File: src/rtl/fir_pkg.sv
// fir_pkg: shared state type and index-width helper for the FIR coefficient loader.
// FIR_COEF_CHECKSUM_EN adds the CHECK state used by the trailing checksum word.
package fir_pkg;
`ifdef FIR_COEF_CHECKSUM_EN
    typedef enum logic [1:0] {IDLE = 2'd0, LOAD = 2'd1, COMMIT = 2'd2, CHECK = 2'd3} fir_coef_state_t;
`else
    typedef enum logic [1:0] {IDLE = 2'd0, LOAD = 2'd1, COMMIT = 2'd2} fir_coef_state_t;
`endif
    function automatic int IDX_W(input int taps);
        return (taps > 1) ? $clog2(taps) : 1;
    endfunction
endpackage

File: src/rtl/fir_coef_bank.sv
// fir_coef_bank: shadow bank written word by word, copied whole into the active bank on commit.
module fir_coef_bank
    import fir_pkg::*;
#(
    parameter int TAPS       = 4,
    parameter int DATA_WIDTH = 16
) (
    input  logic                     clk,
    input  logic                     rst,
    input  logic                     we,
    input  logic [IDX_W(TAPS)-1:0]   widx,
    input  logic [DATA_WIDTH-1:0]    wdata,
    input  logic                     commit,
    output logic [DATA_WIDTH-1:0]    w_N [TAPS]
);
    logic [DATA_WIDTH-1:0] shadow_q [TAPS];
    logic [DATA_WIDTH-1:0] shadow_d [TAPS];
    logic [DATA_WIDTH-1:0] active_q [TAPS];
    logic [DATA_WIDTH-1:0] active_d [TAPS];

    always_comb begin
        shadow_d = shadow_q;
        if (we) shadow_d[widx] = wdata;
        active_d = commit ? shadow_q : active_q;
    end

    always_ff @(posedge clk or posedge rst) begin
        if (rst) begin
            shadow_q <= '{default: '0};
            active_q <= '{default: '0};
        end else begin
            shadow_q <= shadow_d;
            active_q <= active_d;
        end
    end

    assign w_N = active_q;
endmodule

File: src/rtl/fir_coef_loader.sv
// fir_coef_loader: handshake-driven coefficient loader with atomic commit to the FIR weight port.
// FIR_COEF_CHECKSUM_EN enables a trailing XOR checksum word and the err pulse.
module fir_coef_loader
    import fir_pkg::*;
#(
    parameter int TAPS       = 4,
    parameter int DATA_WIDTH = 16
) (
    input  logic                  clk,
    input  logic                  rst,
    input  logic                  load_start,
    input  logic                  abort,
    input  logic                  coef_valid,
    output logic                  coef_ready,
    input  logic [DATA_WIDTH-1:0] coef_data,
    output logic [DATA_WIDTH-1:0] w_N [TAPS],
    output logic                  busy,
    output logic                  done,
    output logic                  err
);
    localparam int IW = IDX_W(TAPS);

    fir_coef_state_t state_q, state_d;
    logic [IW-1:0]   idx_q, idx_d;
    logic            ready_q, ready_d;
    logic            done_q, done_d;
    logic            we, commit, accept, last;
`ifdef FIR_COEF_CHECKSUM_EN
    logic [DATA_WIDTH-1:0] acc_q, acc_d;
    logic                  err_q, err_d;
`endif

    // abort wins over a simultaneous handshake, so the word is never accepted
    assign accept = coef_valid && ready_q && !abort;
    assign last   = idx_q == IW'(TAPS - 1);

    always_comb begin
        state_d = state_q;
        idx_d   = idx_q;
        done_d  = 1'b0;
        we      = 1'b0;
        commit  = 1'b0;
`ifdef FIR_COEF_CHECKSUM_EN
        acc_d   = acc_q;
        err_d   = 1'b0;
`endif
        case (state_q)
            IDLE: if (load_start) begin
                state_d = LOAD;
                idx_d   = '0;
`ifdef FIR_COEF_CHECKSUM_EN
                acc_d   = '0;
`endif
            end
            LOAD: if (abort) state_d = IDLE;
            else if (accept) begin
                we    = 1'b1;
                idx_d = last ? '0 : idx_q + 1'b1;
`ifdef FIR_COEF_CHECKSUM_EN
                acc_d   = acc_q ^ coef_data;
                state_d = last ? CHECK : LOAD;
`else
                state_d = last ? COMMIT : LOAD;
`endif
            end
`ifdef FIR_COEF_CHECKSUM_EN
            CHECK: if (abort) state_d = IDLE;
            else if (accept) begin
                state_d = (coef_data == acc_q) ? COMMIT : IDLE;
                err_d   = coef_data != acc_q;
            end
`endif
            COMMIT: begin
                commit  = 1'b1;
                done_d  = 1'b1;
                state_d = IDLE;
            end
            default: state_d = IDLE;
        endcase
        ready_d = (state_d != IDLE) && (state_d != COMMIT);
    end

    always_ff @(posedge clk or posedge rst) begin
        if (rst) begin
            state_q <= IDLE;
            idx_q   <= '0;
            ready_q <= 1'b0;
            done_q  <= 1'b0;
`ifdef FIR_COEF_CHECKSUM_EN
            acc_q   <= '0;
            err_q   <= 1'b0;
`endif
        end else begin
            state_q <= state_d;
            idx_q   <= idx_d;
            ready_q <= ready_d;
            done_q  <= done_d;
`ifdef FIR_COEF_CHECKSUM_EN
            acc_q   <= acc_d;
            err_q   <= err_d;
`endif
        end
    end

    fir_coef_bank #(.TAPS(TAPS), .DATA_WIDTH(DATA_WIDTH)) u_bank (
        .clk    (clk),
        .rst    (rst),
        .we     (we),
        .widx   (idx_q),
        .wdata  (coef_data),
        .commit (commit),
        .w_N    (w_N)
    );

    assign coef_ready = ready_q;
    assign busy       = state_q != IDLE;
    assign done       = done_q;
`ifdef FIR_COEF_CHECKSUM_EN
    assign err        = err_q;
`else
    assign err        = 1'b0;
`endif
endmodule

File: config.mk
export PLATFORM = asap7
export DESIGN_NAME = fir_coef_loader
export DESIGN_NICKNAME = d
export VERILOG_FILES = /design/src/rtl/fir_pkg.sv /design/src/rtl/fir_coef_bank.sv /design/src/rtl/fir_coef_loader.sv
export SDC_FILE = /design/constraint.sdc
export NUM_CORES = 1
export LEC_CHECK = 0
export ABC_AREA = 1
export BUFFER_PORTS_ARGS = -buffer_cell BUFx2_ASAP7_75t_R
export CAP_MARGIN = 0
export CORE_ASPECT_RATIO = 1.5
export CORE_MARGIN = 1
export CORE_UTILIZATION = 50
export CORNER = TC
export DETAILED_ROUTE_END_ITERATION = 10
export PLACE_DENSITY_LB_ADDON = 0.1
export SLEW_MARGIN = 30
export SYNTH_ARGS = -nofsm -noshare
export SYNTH_HDL_FRONTEND = slang
export SYNTH_SLANG_ARGS = --single-unit
File: constraint.sdc
# times in ps, capacitances in fF
create_clock -name clk -period 800 [get_ports clk]
set_input_delay 80 -clock clk [delete_from_list [all_inputs] [get_ports clk]]
set_output_delay 80 -clock clk [all_outputs]
set_load 5 [all_outputs]
# Word-level counts from Yosys, hierarchy flattened
# Cells that the tools add are included.
[op_classes]
n_addsub = 1
n_mul = 0
n_div = 0
magnitude_cmp = 2
eq_ne = 7
shift = 0
n_mux = 17
n_bitwise = 1
n_reduce_logical = 10
[op_table]
columns = ["cell", "n"]
rows = [
  ["$bwmux 64", 1],
  ["$demux 16 s2", 1],
  ["$mux 16", 1],
  ["$mux 2", 8],
  ["$ne 2x2->1 const B", 4],
  ["$pmux 2 s2", 2],
  ["$reduce_bool 2->1", 3],
  ["$eq 2x2->1 const B", 2],
  ["$logic_and 1x1->1", 4],
  ["$mux 1", 4],
  ["$reduce_and 4->1", 1],
  ["$ge 3x3->1 const B", 1],
  ["$lt 3x1->1 const B", 1],
  ["$not 2->3", 1],
  ["$add 2x1->2 const B", 1],
  ["$eq 2x1->1 const B", 1],
  ["$logic_not 2->1", 1],
  ["$logic_not 1->1", 1],
]
[totals]
reg_bits = 134
latch_bits = 0
mem_bits_rw = 0
mem_bits_ro = 0
inputBits = 21
out_inout_bits = 68
word_cells = 50
memories = 0

# Logic depth before layout (Yosys ltp)
# Gate-level depths: netlist (run 1).
[depth]
ltp_word = 7
mapped_depth = 8
depth_no_buf = 6

# Hierarchy
# From an unflattened synthesis (run 1), not the netlist that was laid out.
[hier_totals]
hier_cells = 650
area_unflattened_um2 = 95.412
[by_module_without_submodules]
columns = ["module", "n_inst", "cells_each", "area_per_inst_um2", "seq_area_each_um2"]
rows = [
  ["fir_coef_bank", 1, 608, 89.944, 48.522],
  ["fir_coef_loader", 1, 42, 5.468, 1.895],
]

# Worst setup path after synthesis (run 1)
# OpenSTA, ideal clock, no wires.
[synth_path]
path_kind = "in2reg"
startpoint = "input port abort"
endpoint = "register u_bank.shadow_q[0] in the netlist's numbering"
setup_ps = 27.6
arrival_ps = 225.7
t_required_ps = 772.4
path_slack_ps = 546.7
cell_stages = 7
n_path_buf = 2
cell_sequence = "INVx1 -> NAND2x1 -> NOR2x2 -> AND2x2 -> BUFx6f -> BUFx6f -> OAI21x1"
[synth_via]
elab_chain_len = 5
[synth_lines]
columns = ["element", "line", "source"]
rows = [
  ["start, declared", "fir_coef_loader.sv:12", "input logic abort,"],
  ["$logic_not 1->1", "fir_coef_loader.sv:34", "assign accept = coef_valid && ready_q && !abort;"],
  ["$logic_and 1x1->1", "fir_coef_loader.sv:34", ""],
  ["$mux 1", "fir_coef_loader.sv:56", "else if (accept) begin"],
  ["$mux 1 *", "fir_coef_loader.sv:55", "LOAD: if (abort) state_d = IDLE;"],
  ["$mux 1 *", "fir_coef_loader.sv:47", "case (state_q)"],
  ["end signal, assigned", "fir_coef_bank.sv:32", "shadow_q <= shadow_d;"],
  ["end, declared", "fir_coef_bank.sv:16", "logic [DATA_WIDTH-1:0] shadow_q [TAPS];"],
]
# Mark *: on every way between the ends. The rest lies on a longest branch, timed or not.
# A chain may end at the register's enable or synchronous reset.

==> reports/metrics.cfg, run 1 <==
[run_status]
status = finished, final reports clean

[route]
drt-pass1-iter-count = 3
wl_m4_um = 128
wire_per_inst_um = 1.85
num_vias = 5640
initialDrtViolationCount = 165
ant_nets = 0
via_per_inst = 6.12
wl_m2_um = 613
drt_wl_total_mm = 1.71
wl_m3_um = 903
route.detailed.drc = 0

[cells_and_area]
fill_cells = 999
stdcell_count = 922
finalInstanceArea_um2 = 110
fin_nets = 808
area_delta_synth_final_pct = 18.6
antennaDiodeCount = 0
drive_above_1_share_pct = 17.0

[yosys]
yosysWarnings = 1
yosysSeqAreaShare_pct = 54.2
synth_top_cell_by_area = DFFASRHQNx1
syn_area_per_cell_um2 = 0.156
synth_top_area_share_pct = 54.2
synth_area_leaders = DFFASRHQNx1 (54%), NAND3x1 (11%), AO21x1 (11%)
netlist_area_um2 = 93.1
yosysUniqueCellTypes = 20
syn_inst = 596
ys_ff_latch = 133

[floorplanning]
die_y_um = 18.7
boundaryPins = 89
die_w_um = 13.1
die-area_um2 = 246
start_util_pct = 51.0
fp.coreArea_um2 = 182
rows = 61

[timing]
setup_tns_ps = 0
finClkSkew_ps = 5.77
finalSetupViolations = 0
max-slew-margin-rel_pct = 35.5
worst_pin_slew_ps = 206
finalHoldViolations = 0
max_freq_mhz = 2470
fin_crit_sh_pct = 50.7
min_period_ps = 405
rsz0062_at_grt = false
slew_viol_final = 0

[global_routing]
grt_max_degree = 84
grt_overflow_total = 0
grt_pass1_wl_mm = 2.76
grt_usage_pct = 8.79
grt_pass1_vias = 5328

[cts]
cts.clk_slew.worst_paths_ps = 17
clk_latency_ps = 84
cts_resized = 0
cts.sinks = 133
postCtsSetupRepairBufs = 0
clockBufferDepth = 2
cts_root_buffer = BUFx4
htree_levels = 4
hold_buffers = 0
cts_made_buffers = 17
cts_tree = built

[job]
cap_violations = 0

[hold_path]
hold_class = input pin to asynchronous set/reset pin

[critical_path]
cp_max_fo = 83
worstSetupPathType = flip-flop to flip-flop
critPathArrivalTime_ps = 481
crit_required_ps = 876
cp-start-kind = flip-flop
end_kind = flip-flop

[placement]
place_congestion = 0.531
numPortBuffers = 87
dp.cells = 890
placed_area_um2 = 105
dp_hpwl_mm = 1.19

[power]
p_total_uw = 846
power-per-cell-area_mw_per_mm2 = 7670
ir_drop_mv = 4.58
leakage_uw = 0.0727

cell families after synthesis:
| family | share of synthesized area, % |
|---|---|
| other | 0.0940 |
| buffers and inverters | 8.62 |
| AND/OR/NAND/NOR | 24.0 |
| AO/OA/AOI/OAI | 13.1 |
| flip-flops | 54.2 |
layout make-up:
cell class,instances,area [µm²],share of cell area [%]
timing repair buffer,97,7.68,6.97
sequential,133,50.4,45.7
clock buffer,21,3.97,3.60
inverter,74,3.38,3.07
multi-input combinational,330,34.5,31.3
clock inverter,11,0.919,0.833
tap,122,3.56,3.22
tie,134,5.86,5.31
metal layers:
layer | global-route usage [%] | part of all wire [%] | vias up
M1 | - | - | 2116
M5 | 2.87 | 3.6 | 0
M7 | 0 | 0 | -
M6 | 0 | 0 | 0
M2 | 19.4 | 36 | 3192
M3 | 18.3 | 53 | 274
M4 | 2.63 | 7.5 | 58
power by group:
part	total, µW	internal (µW)	switching [µW]
clock	189	107	81.6
combinational	301	108	193
sequential	356	304	52.6
worst max-delay path, stage by stage (launching register included):
cell and delay (ps):
DFFASRHQNx1 92, INVx5 23, NOR2x1 23, INVx4 78
BUFx3 95, NOR2x1 26, AO21x1 26
synth_stat cells:
library cell    n
NOR2x1         70
AND2x2          2
BUFx2          44
BUFx4f          7
OAI21x1        18
OR3x1           1
TIELOx1         1
NAND3x1        66
BUFx6f          3
NAND2x2         1
INVx1          73
BUFx3           3
AOI21x1         2
NOR3x1          2
NOR2x2          1
TIEHIx1         1
NAND2x1        54
AO21x1        113
DFFASRHQNx1   133
INVx5           1
per-stage QoR:
stage,worst slack (ps),util [%],hold WS (ps)
after detailed placement,406,57.8,59.3
after global routing,377,60.5,24.2
after floorplan,361,-,56.9
after global placement,381,57.4,59.0
final,395,60.5,19.2
after CTS,401,60.5,27.4
sequential cells by signal, indices dropped and copies added (netlist names):
| signal | flops |
|---|---|
| state_q | 1 |
| done | 1 |
| idx_q | 2 |
| coef_ready | 1 |
| u_bank.shadow_q | 64 |
| u_bank.w_N | 64 |
cells in the final DEF, fill, tap and decap left out:
cell	n
AND2x2	2
AO21x1	113
AOI21x1	2
BUFx10	16
BUFx12f	2
BUFx2	88
BUFx3	6
BUFx4	1
BUFx6f	2
BUFx8	3
DFFASRHQNx1	133
INVx1	71
INVx3	5
INVx4	6
INVx5	3
NAND2x1	54
NAND2x2	1
NAND3x1	66
NOR2x1	70
NOR2x2	1
NOR3x1	2
OAI21x1	18
OR3x1	1
TIEHIx1	133
TIELOx1	1
final timing paths:
path | start | end | slack, ps | cells after the start
worst max-delay path | coef_ready | u_bank.w_N[24] | 395 | 6
worst min-delay path | rst | u_bank.w_N[24] | 19 | 2
worst max register to register | coef_ready | u_bank.w_N[24] | 395 | 6
worst min register to register | u_bank.shadow_q[5] | u_bank.shadow_q[5] | 59 | 1
max in group asynchronous | rst | u_bank.shadow_q[36] | 600 | 3
min in group clk | coef_valid | coef_ready | 30 | 3
No activity file was read; power rests on OpenSTA's default activity.
==> inputs of run 2 (changes only) <==
clock period = 340 ps   (was 800 ps; I/O delays follow)
==> run 2 against run 1 <==
  * Sequential power increased by 140%
  * Non-clock buffer count increased by 24
  * Highest routed layer unchanged
  * Final cell count rose by 2.5%
  * Flip-flop and latch count unchanged
  * Critical path depth is the same
  * Fmax is 34% higher
  * Critical endpoint is now u_bank.shadow_q[56]
  * Count of clock-buffer cells in the layout up 1
  * Critical path type unchanged
  * Global-route usage increased by 0.096 points
  * Die area stayed put
==> reports/metrics.cfg, run 2 (synthesis gave the netlist of run 1 again) <==
[run_status]
status = finished, final reports clean  ; unchanged

[cts]
cts.clk_slew.worst_paths_ps = 15  ; was 17 ps
cts_tree = built  ; unchanged
cts_made_buffers = 17  ; unchanged
postCtsSetupRepairBufs = 0  ; unchanged
cts_resized = 0  ; unchanged
clockBufferDepth = 2  ; unchanged
htree_levels = 4  ; unchanged
clk_latency_ps = 83  ; was 84 ps
cts_root_buffer = BUFx4  ; unchanged
cts.sinks = 133  ; unchanged

[cells_and_area]
fin_nets = 832  ; was 808
area_delta_synth_final_pct = 20.8  ; was 18.6%
finalInstanceArea_um2 = 112  ; was 110 µm²
antennaDiodeCount = 0  ; unchanged
final-seq-area_um2 = 50.4  ; unchanged
stdcell_count = 945  ; was 922
fill_cells = 1009  ; was 999
drive_above_1_share_pct = 19.3  ; was 17.0%
utilization_pct = 61.6  ; was 60.5%
multi_input_area_um2 = 34.5  ; unchanged
layout_common_cells = DFFASRHQNx1 (133), TIEHIx1 (133), AO21x1 (113), BUFx2 (113), INVx1 (71)  ; was DFFASRHQNx1 (133), TIEHIx1 (133), AO21x1 (113)

[timing]
rsz0062_at_grt = false  ; unchanged
max-slew-margin-rel_pct = 47.2  ; was 35.5%
finClkSkew_ps = 4.73  ; was 5.77 ps
slew_viol_final = 0  ; unchanged
fin_crit_sh_pct = 88.8  ; was 50.7%
worst_pin_slew_ps = 169  ; was 206 ps
setup_tns_ps = 0  ; unchanged
finalHoldViolations = 0  ; unchanged
hold_slack_ps = 7.01  ; was 19.2 ps
max_freq_mhz = 3310  ; was 2470 MHz
min_period_ps = 302  ; was 405 ps
finalSetupViolations = 0  ; unchanged

[global_routing]
grt_max_degree = 129  ; was 84
grt_pass1_wl_mm = 2.77  ; was 2.76 mm
grt_usage_pct = 8.89  ; was 8.79%
grt_pass1_vias = 5404  ; was 5328
grt_overflow_total = 0  ; unchanged

[power]
ir_drop_mv = 9.02  ; was 4.58 mV
p_int_uw = 1240  ; was 519 µW
switching_share_pct = 38.3  ; was 38.6%
leakage_uw = 0.0752  ; was 0.0727 µW
power_frac_clock_pct = 23.0  ; was 22.3%
p_switching_uw = 771  ; was 327 µW
power-per-cell-area_mw_per_mm2 = 17900  ; was 7670 mW/mm²
power.share.combinational_pct = 35.3  ; was 35.6%
power_frac_seq_pct = 41.6  ; was 42.1%

[critical_path]
cp_max_fo = 67  ; was 83
crit_path_max_incr_delay_ps = 91  ; was 95 ps
crit_chain = INVx5 > NAND2x2 > NOR2x2 > BUFx10 > AO21x1 > NAND2x1  ; was INVx5 > NOR2x1 > INVx4 > BUFx3 > NOR2x1 > AO21x1
crit_required_ps = 401  ; was 876 ps
cp-start-kind = flip-flop  ; unchanged
worstSetupPathType = flip-flop to flip-flop  ; unchanged
critPathArrivalTime_ps = 363  ; was 481 ps
slowest_stage = DFFASRHQNx1  ; was BUFx3
end_kind = flip-flop  ; unchanged

[route]
drt-pass1-iter-count = 3  ; unchanged
initialDrtViolationCount = 188  ; was 165
via_per_inst = 6.08  ; was 6.12
route.detailed.drc = 0  ; unchanged
drt_wl_total_mm = 1.73  ; was 1.71 mm
wire_per_inst_um = 1.83  ; was 1.85 µm
num_vias = 5747  ; was 5640
ant_nets = 0  ; unchanged

[floorplanning]
start_util_pct = 51.0  ; unchanged
die_w_um = 13.1  ; unchanged
rows = 61  ; unchanged
die-area_um2 = 246  ; unchanged
die_y_um = 18.7  ; unchanged
fp.coreArea_um2 = 182  ; unchanged
boundaryPins = 89  ; unchanged

[placement]
dp_hpwl_mm = 1.15  ; was 1.19 mm
dp.cells = 889  ; was 890
numPortBuffers = 87  ; unchanged
placed_area_um2 = 106  ; was 105 µm²
place_congestion = 0.534  ; was 0.531

[job]
cap_violations = 0  ; unchanged

[hold_path]
hold_class = input pin to flip-flop  ; was input pin to asynchronous set/reset pin

run 2: changes by cell type in the layout (fill, tap and decap cells not counted), sizes merged:
| cell | previous run | this run |
|---|---|---|
| BUF | 118 | 143 |
| INV | 85 | 83 |
run 2: what timing repair did:
item,4_1_cts,5_1_grt
endpoints found under the hold margin,96,0
setup endpoints to repair,0,0
hold buffers,25,0
run 2: path summary, 6_finish.rpt:
path / startpoint / to / slack (ps) / depth (start not counted)
worst max-delay path: coef_ready / u_bank.shadow_q[56] / 38 / 6
min in group asynchronous: rst / u_bank.w_N[58] / 9 / 5
worst max register to register: coef_ready / u_bank.shadow_q[56] / 38 / 6
worst min-delay path: coef_data[14] / u_bank.shadow_q[46] / 7 / 4
max in group asynchronous: rst / u_bank.shadow_q[8] / 242 / 6
worst min register to register: u_bank.shadow_q[12] / u_bank.shadow_q[12] / 58 / 1
run 2: through the flow:
stage,worst slack [ps],total power (µW)
floorplan,93.4,1410
global placement,63.5,1550
detailed placement,57.6,1560
CTS,58.3,2030
global route,45.6,2080
finish,38.1,2010
run 2: area by class of cell:
class / count / area share, %
flip-flops and latches: 133 / 44.9
well taps: 122 / 3.17
clock buffers: 22 / 3.79
clock inverters: 9 / 0.713
multi-input cells: 330 / 30.7
repair buffers: 121 / 8.54
tie cells: 134 / 5.21
inverters: 74 / 3.01
run 2: layer usage:
layer / vias up / GRT usage (%) / wire [µm] / part of all wire (%)
M4: 59 / 2.57 / 131 / 7.6
M5: 0 / 2.97 / 62 / 3.6
M6: 0 / 0 / 0 / 0
M3: 304 / 18.5 / 912 / 53
M2: 3221 / 19.5 / 620 / 36
M7: - / 0 / 0 / 0
M1: 2163 / - / - / -
run 2: power by group through the flow:
stage                     clock (µW)  sequential (µW)  combinational (µW)
after floorplan                    0              825                 586
after global placement             0              848                 699
after detailed placement           0              850                 707
after CTS                        470              840                 715
after global routing             483              851                 745
final                            464              838                 711
run 2: worst max-delay path: cells and delay by family, from the launching register on:
family	cells	cell delay (ps)
DFF	1	91
buffers and inverters	2	58
and+or+nand+nor	3	57
AOI/OAI and AO/OA	1	43
==> inputs of run 3 (changes only) <==
BUFFER_PORTS_ARGS = not set   (was -buffer_cell BUFx2_ASAP7_75t_R)
DONT_BUFFER_PORTS = 1   (was not set)
==> run 3 against run 2 <==
  * The run now ends with hold timing unresolved
  * Sequential share of layout area increased by 1.6 points
  * Global-route usage shrank 0.30 points
  * Worst setup slack worse by 8.8 ps
  * Critical path type unchanged
==> reports/metrics.cfg, run 3 (synthesis gave the netlist of run 1 again) <==
[cts]
clk_latency_ps = 84  ; was 83 ps
cts.clk_slew.worst_paths_ps = 16  ; was 15 ps
cts.sinks = 133  ; unchanged
hold_buffers = 59  ; was 25
cts_root_buffer = BUFx4  ; unchanged
cts_made_buffers = 17  ; unchanged
htree_levels = 4  ; unchanged
cts_tree = built  ; unchanged
clockBufferDepth = 2  ; unchanged
postCtsSetupRepairBufs = 0  ; unchanged
cts_resized = 0  ; unchanged

[critical_path]
timing.rr.end = u_bank.shadow_q[51]  ; was u_bank.shadow_q[56]
cp_max_fo = 25  ; was 67
crit_path_max_incr_delay_ps = 92  ; was 91 ps
rrSetupSlack_ps = 29  ; was 38 ps
slowest_stage = DFFASRHQNx1  ; unchanged
critPathArrivalTime_ps = 372  ; was 363 ps
cp-start-kind = flip-flop  ; unchanged
crit_required_ps = 402  ; was 401 ps
r2r_cells = 6  ; unchanged
end_kind = flip-flop  ; unchanged
crit_chain = INVx5 > NAND2x2 > NOR2x2 > BUFx3 > AO21x1 > NAND2x1  ; was INVx5 > NAND2x2 > NOR2x2 > BUFx10 > AO21x1 > NAND2x1
worstSetupPathType = flip-flop to flip-flop  ; unchanged
reg2reg_from = coef_ready  ; unchanged

[timing]
hold_slack_ps = -6.26  ; was 7.01 ps
slew_viol_final = 0  ; unchanged
rsz0062_at_grt = false  ; unchanged
fin_crit_sh_pct = 91.4  ; was 88.8%
setup_tns_ps = 0  ; unchanged
finClkSkew_ps = 5.81  ; was 4.73 ps
finalSetupViolations = 0  ; unchanged
max-slew-margin-rel_pct = 39.7  ; was 47.2%
worst_pin_slew_ps = 193  ; was 169 ps
finalWorstSetupSlack_ps = 29.3  ; was 38.1 ps
finalHoldViolations = 7  ; was 0
max_freq_mhz = 3220  ; was 3310 MHz
min_period_ps = 311  ; was 302 ps

[cells_and_area]
layout_common_cells = DFFASRHQNx1 (133), TIEHIx1 (133), AO21x1 (113)  ; was DFFASRHQNx1 (133), TIEHIx1 (133), AO21x1 (113), BUFx2 (113), INVx1 (71)
fin_nets = 782  ; was 832
area_delta_synth_final_pct = 16.6  ; was 20.8%
stdcell_count = 896  ; was 945
antennaDiodeCount = 0  ; unchanged
drive_above_1_share_pct = 14.2  ; was 19.3%
utilization_pct = 59.5  ; was 61.6%

[route]
initialDrtViolationCount = 227  ; was 188
route.detailed.drc = 0  ; unchanged
via_per_inst = 6.12  ; was 6.08
drt-pass1-iter-count = 3  ; unchanged
ant_nets = 0  ; unchanged
num_vias = 5487  ; was 5747
wire_per_inst_um = 1.89  ; was 1.83 µm
drt_wl_total_mm = 1.69  ; was 1.73 mm

[global_routing]
grt_usage_pct = 8.59  ; was 8.89%
grt_pass1_vias = 5168  ; was 5404
grt_overflow_total = 0  ; unchanged
grt_max_degree = 89  ; was 129
grt_pass1_wl_mm = 2.68  ; was 2.77 mm

[power]
ir_drop_mv = 9.32  ; was 9.02 mV
power-per-cell-area_mw_per_mm2 = 17600  ; was 17900 mW/mm²
leakage_uw = 0.0696  ; was 0.0752 µW

[floorplanning]
start_util_pct = 51.0  ; unchanged
die-area_um2 = 246  ; unchanged
rows = 61  ; unchanged
fp.coreArea_um2 = 182  ; unchanged
die_w_um = 13.1  ; unchanged
boundaryPins = 89  ; unchanged
die_y_um = 18.7  ; unchanged

[placement]
place_congestion = 0.565  ; was 0.534
numPortBuffers = 0  ; was 87
post-place-ws_ps = 35.5  ; was 57.6 ps
dp.cells = 805  ; was 889
dp_hpwl_mm = 1.16  ; was 1.15 mm

[run_status]
failed_checks = hold timing
status = complete, but fails checks  ; was finished, final reports clean

[job]
cap_violations = 0  ; unchanged

[hold_path]
hold_class = input pin to asynchronous set/reset pin  ; was input pin to flip-flop

## run 3: cell count changes in the layout (fill, tap and decap cells not counted)
cell,before,now
BUFx24,1,0
BUFx8,0,1
INVx4,4,5
BUFx3,4,5
BUFx10,21,19
BUFx6f,3,6
BUFx2,113,61
INVx5,5,4
INVx3,3,4
## run 3: cell type report
type	instances	area (µm²)
fillers	971	73.8
flip-flops and latches	133	50.4
multi-input cells	330	34.5
tie cells	134	5.86
repair buffers	71	5.82
clock buffers	22	4.10
well taps	122	3.56
inverters	74	3.38
clock inverters	10	0.860
## run 3: report_power, final
group,leakage [µW],switching (µW),internal [µW]
Sequential,0.0220,125,714
Clock,0.00702,192,259
Combinational,0.0405,433,189
## run 3: metrics by stage
step	power (µW)	cell area [µm²]
after global routing	1970	109
final	1910	109
after CTS	1920	109
after detailed placement	1460	99.3
after global placement	1450	99.3
after floorplan	1410	98.8
## run 3: worst max-delay path by stage
stage	from	to	cells past startpoint	slack, ps
after global placement	coef_ready	u_bank.shadow_q[53]	6	45
after floorplan	idx_q[0]	u_bank.shadow_q[0]	6	93
after CTS	coef_ready	u_bank.shadow_q[51]	6	35
final	coef_ready	u_bank.shadow_q[51]	6	29
after global routing	coef_ready	u_bank.shadow_q[51]	6	23
after detailed placement	coef_ready	u_bank.shadow_q[51]	6	36
## run 3: worst max-delay path, delay by kind of cell, from the launching register on
kind,cells,cell delay [ps]
AO/OA/AOI/OAI,1,40
AND/OR/NAND/NOR,3,67
buffers and inverters,2,78
flip-flops,1,92
## run 3: per-layer routing
layer	vias up	global-route usage, %	routed length, µm
M1	2064	-	-
M2	3064	18.9	591
M3	297	18.0	878
M4	62	2.57	158
M5	0	2.69	63
M6	0	0	0
M7	-	0	0
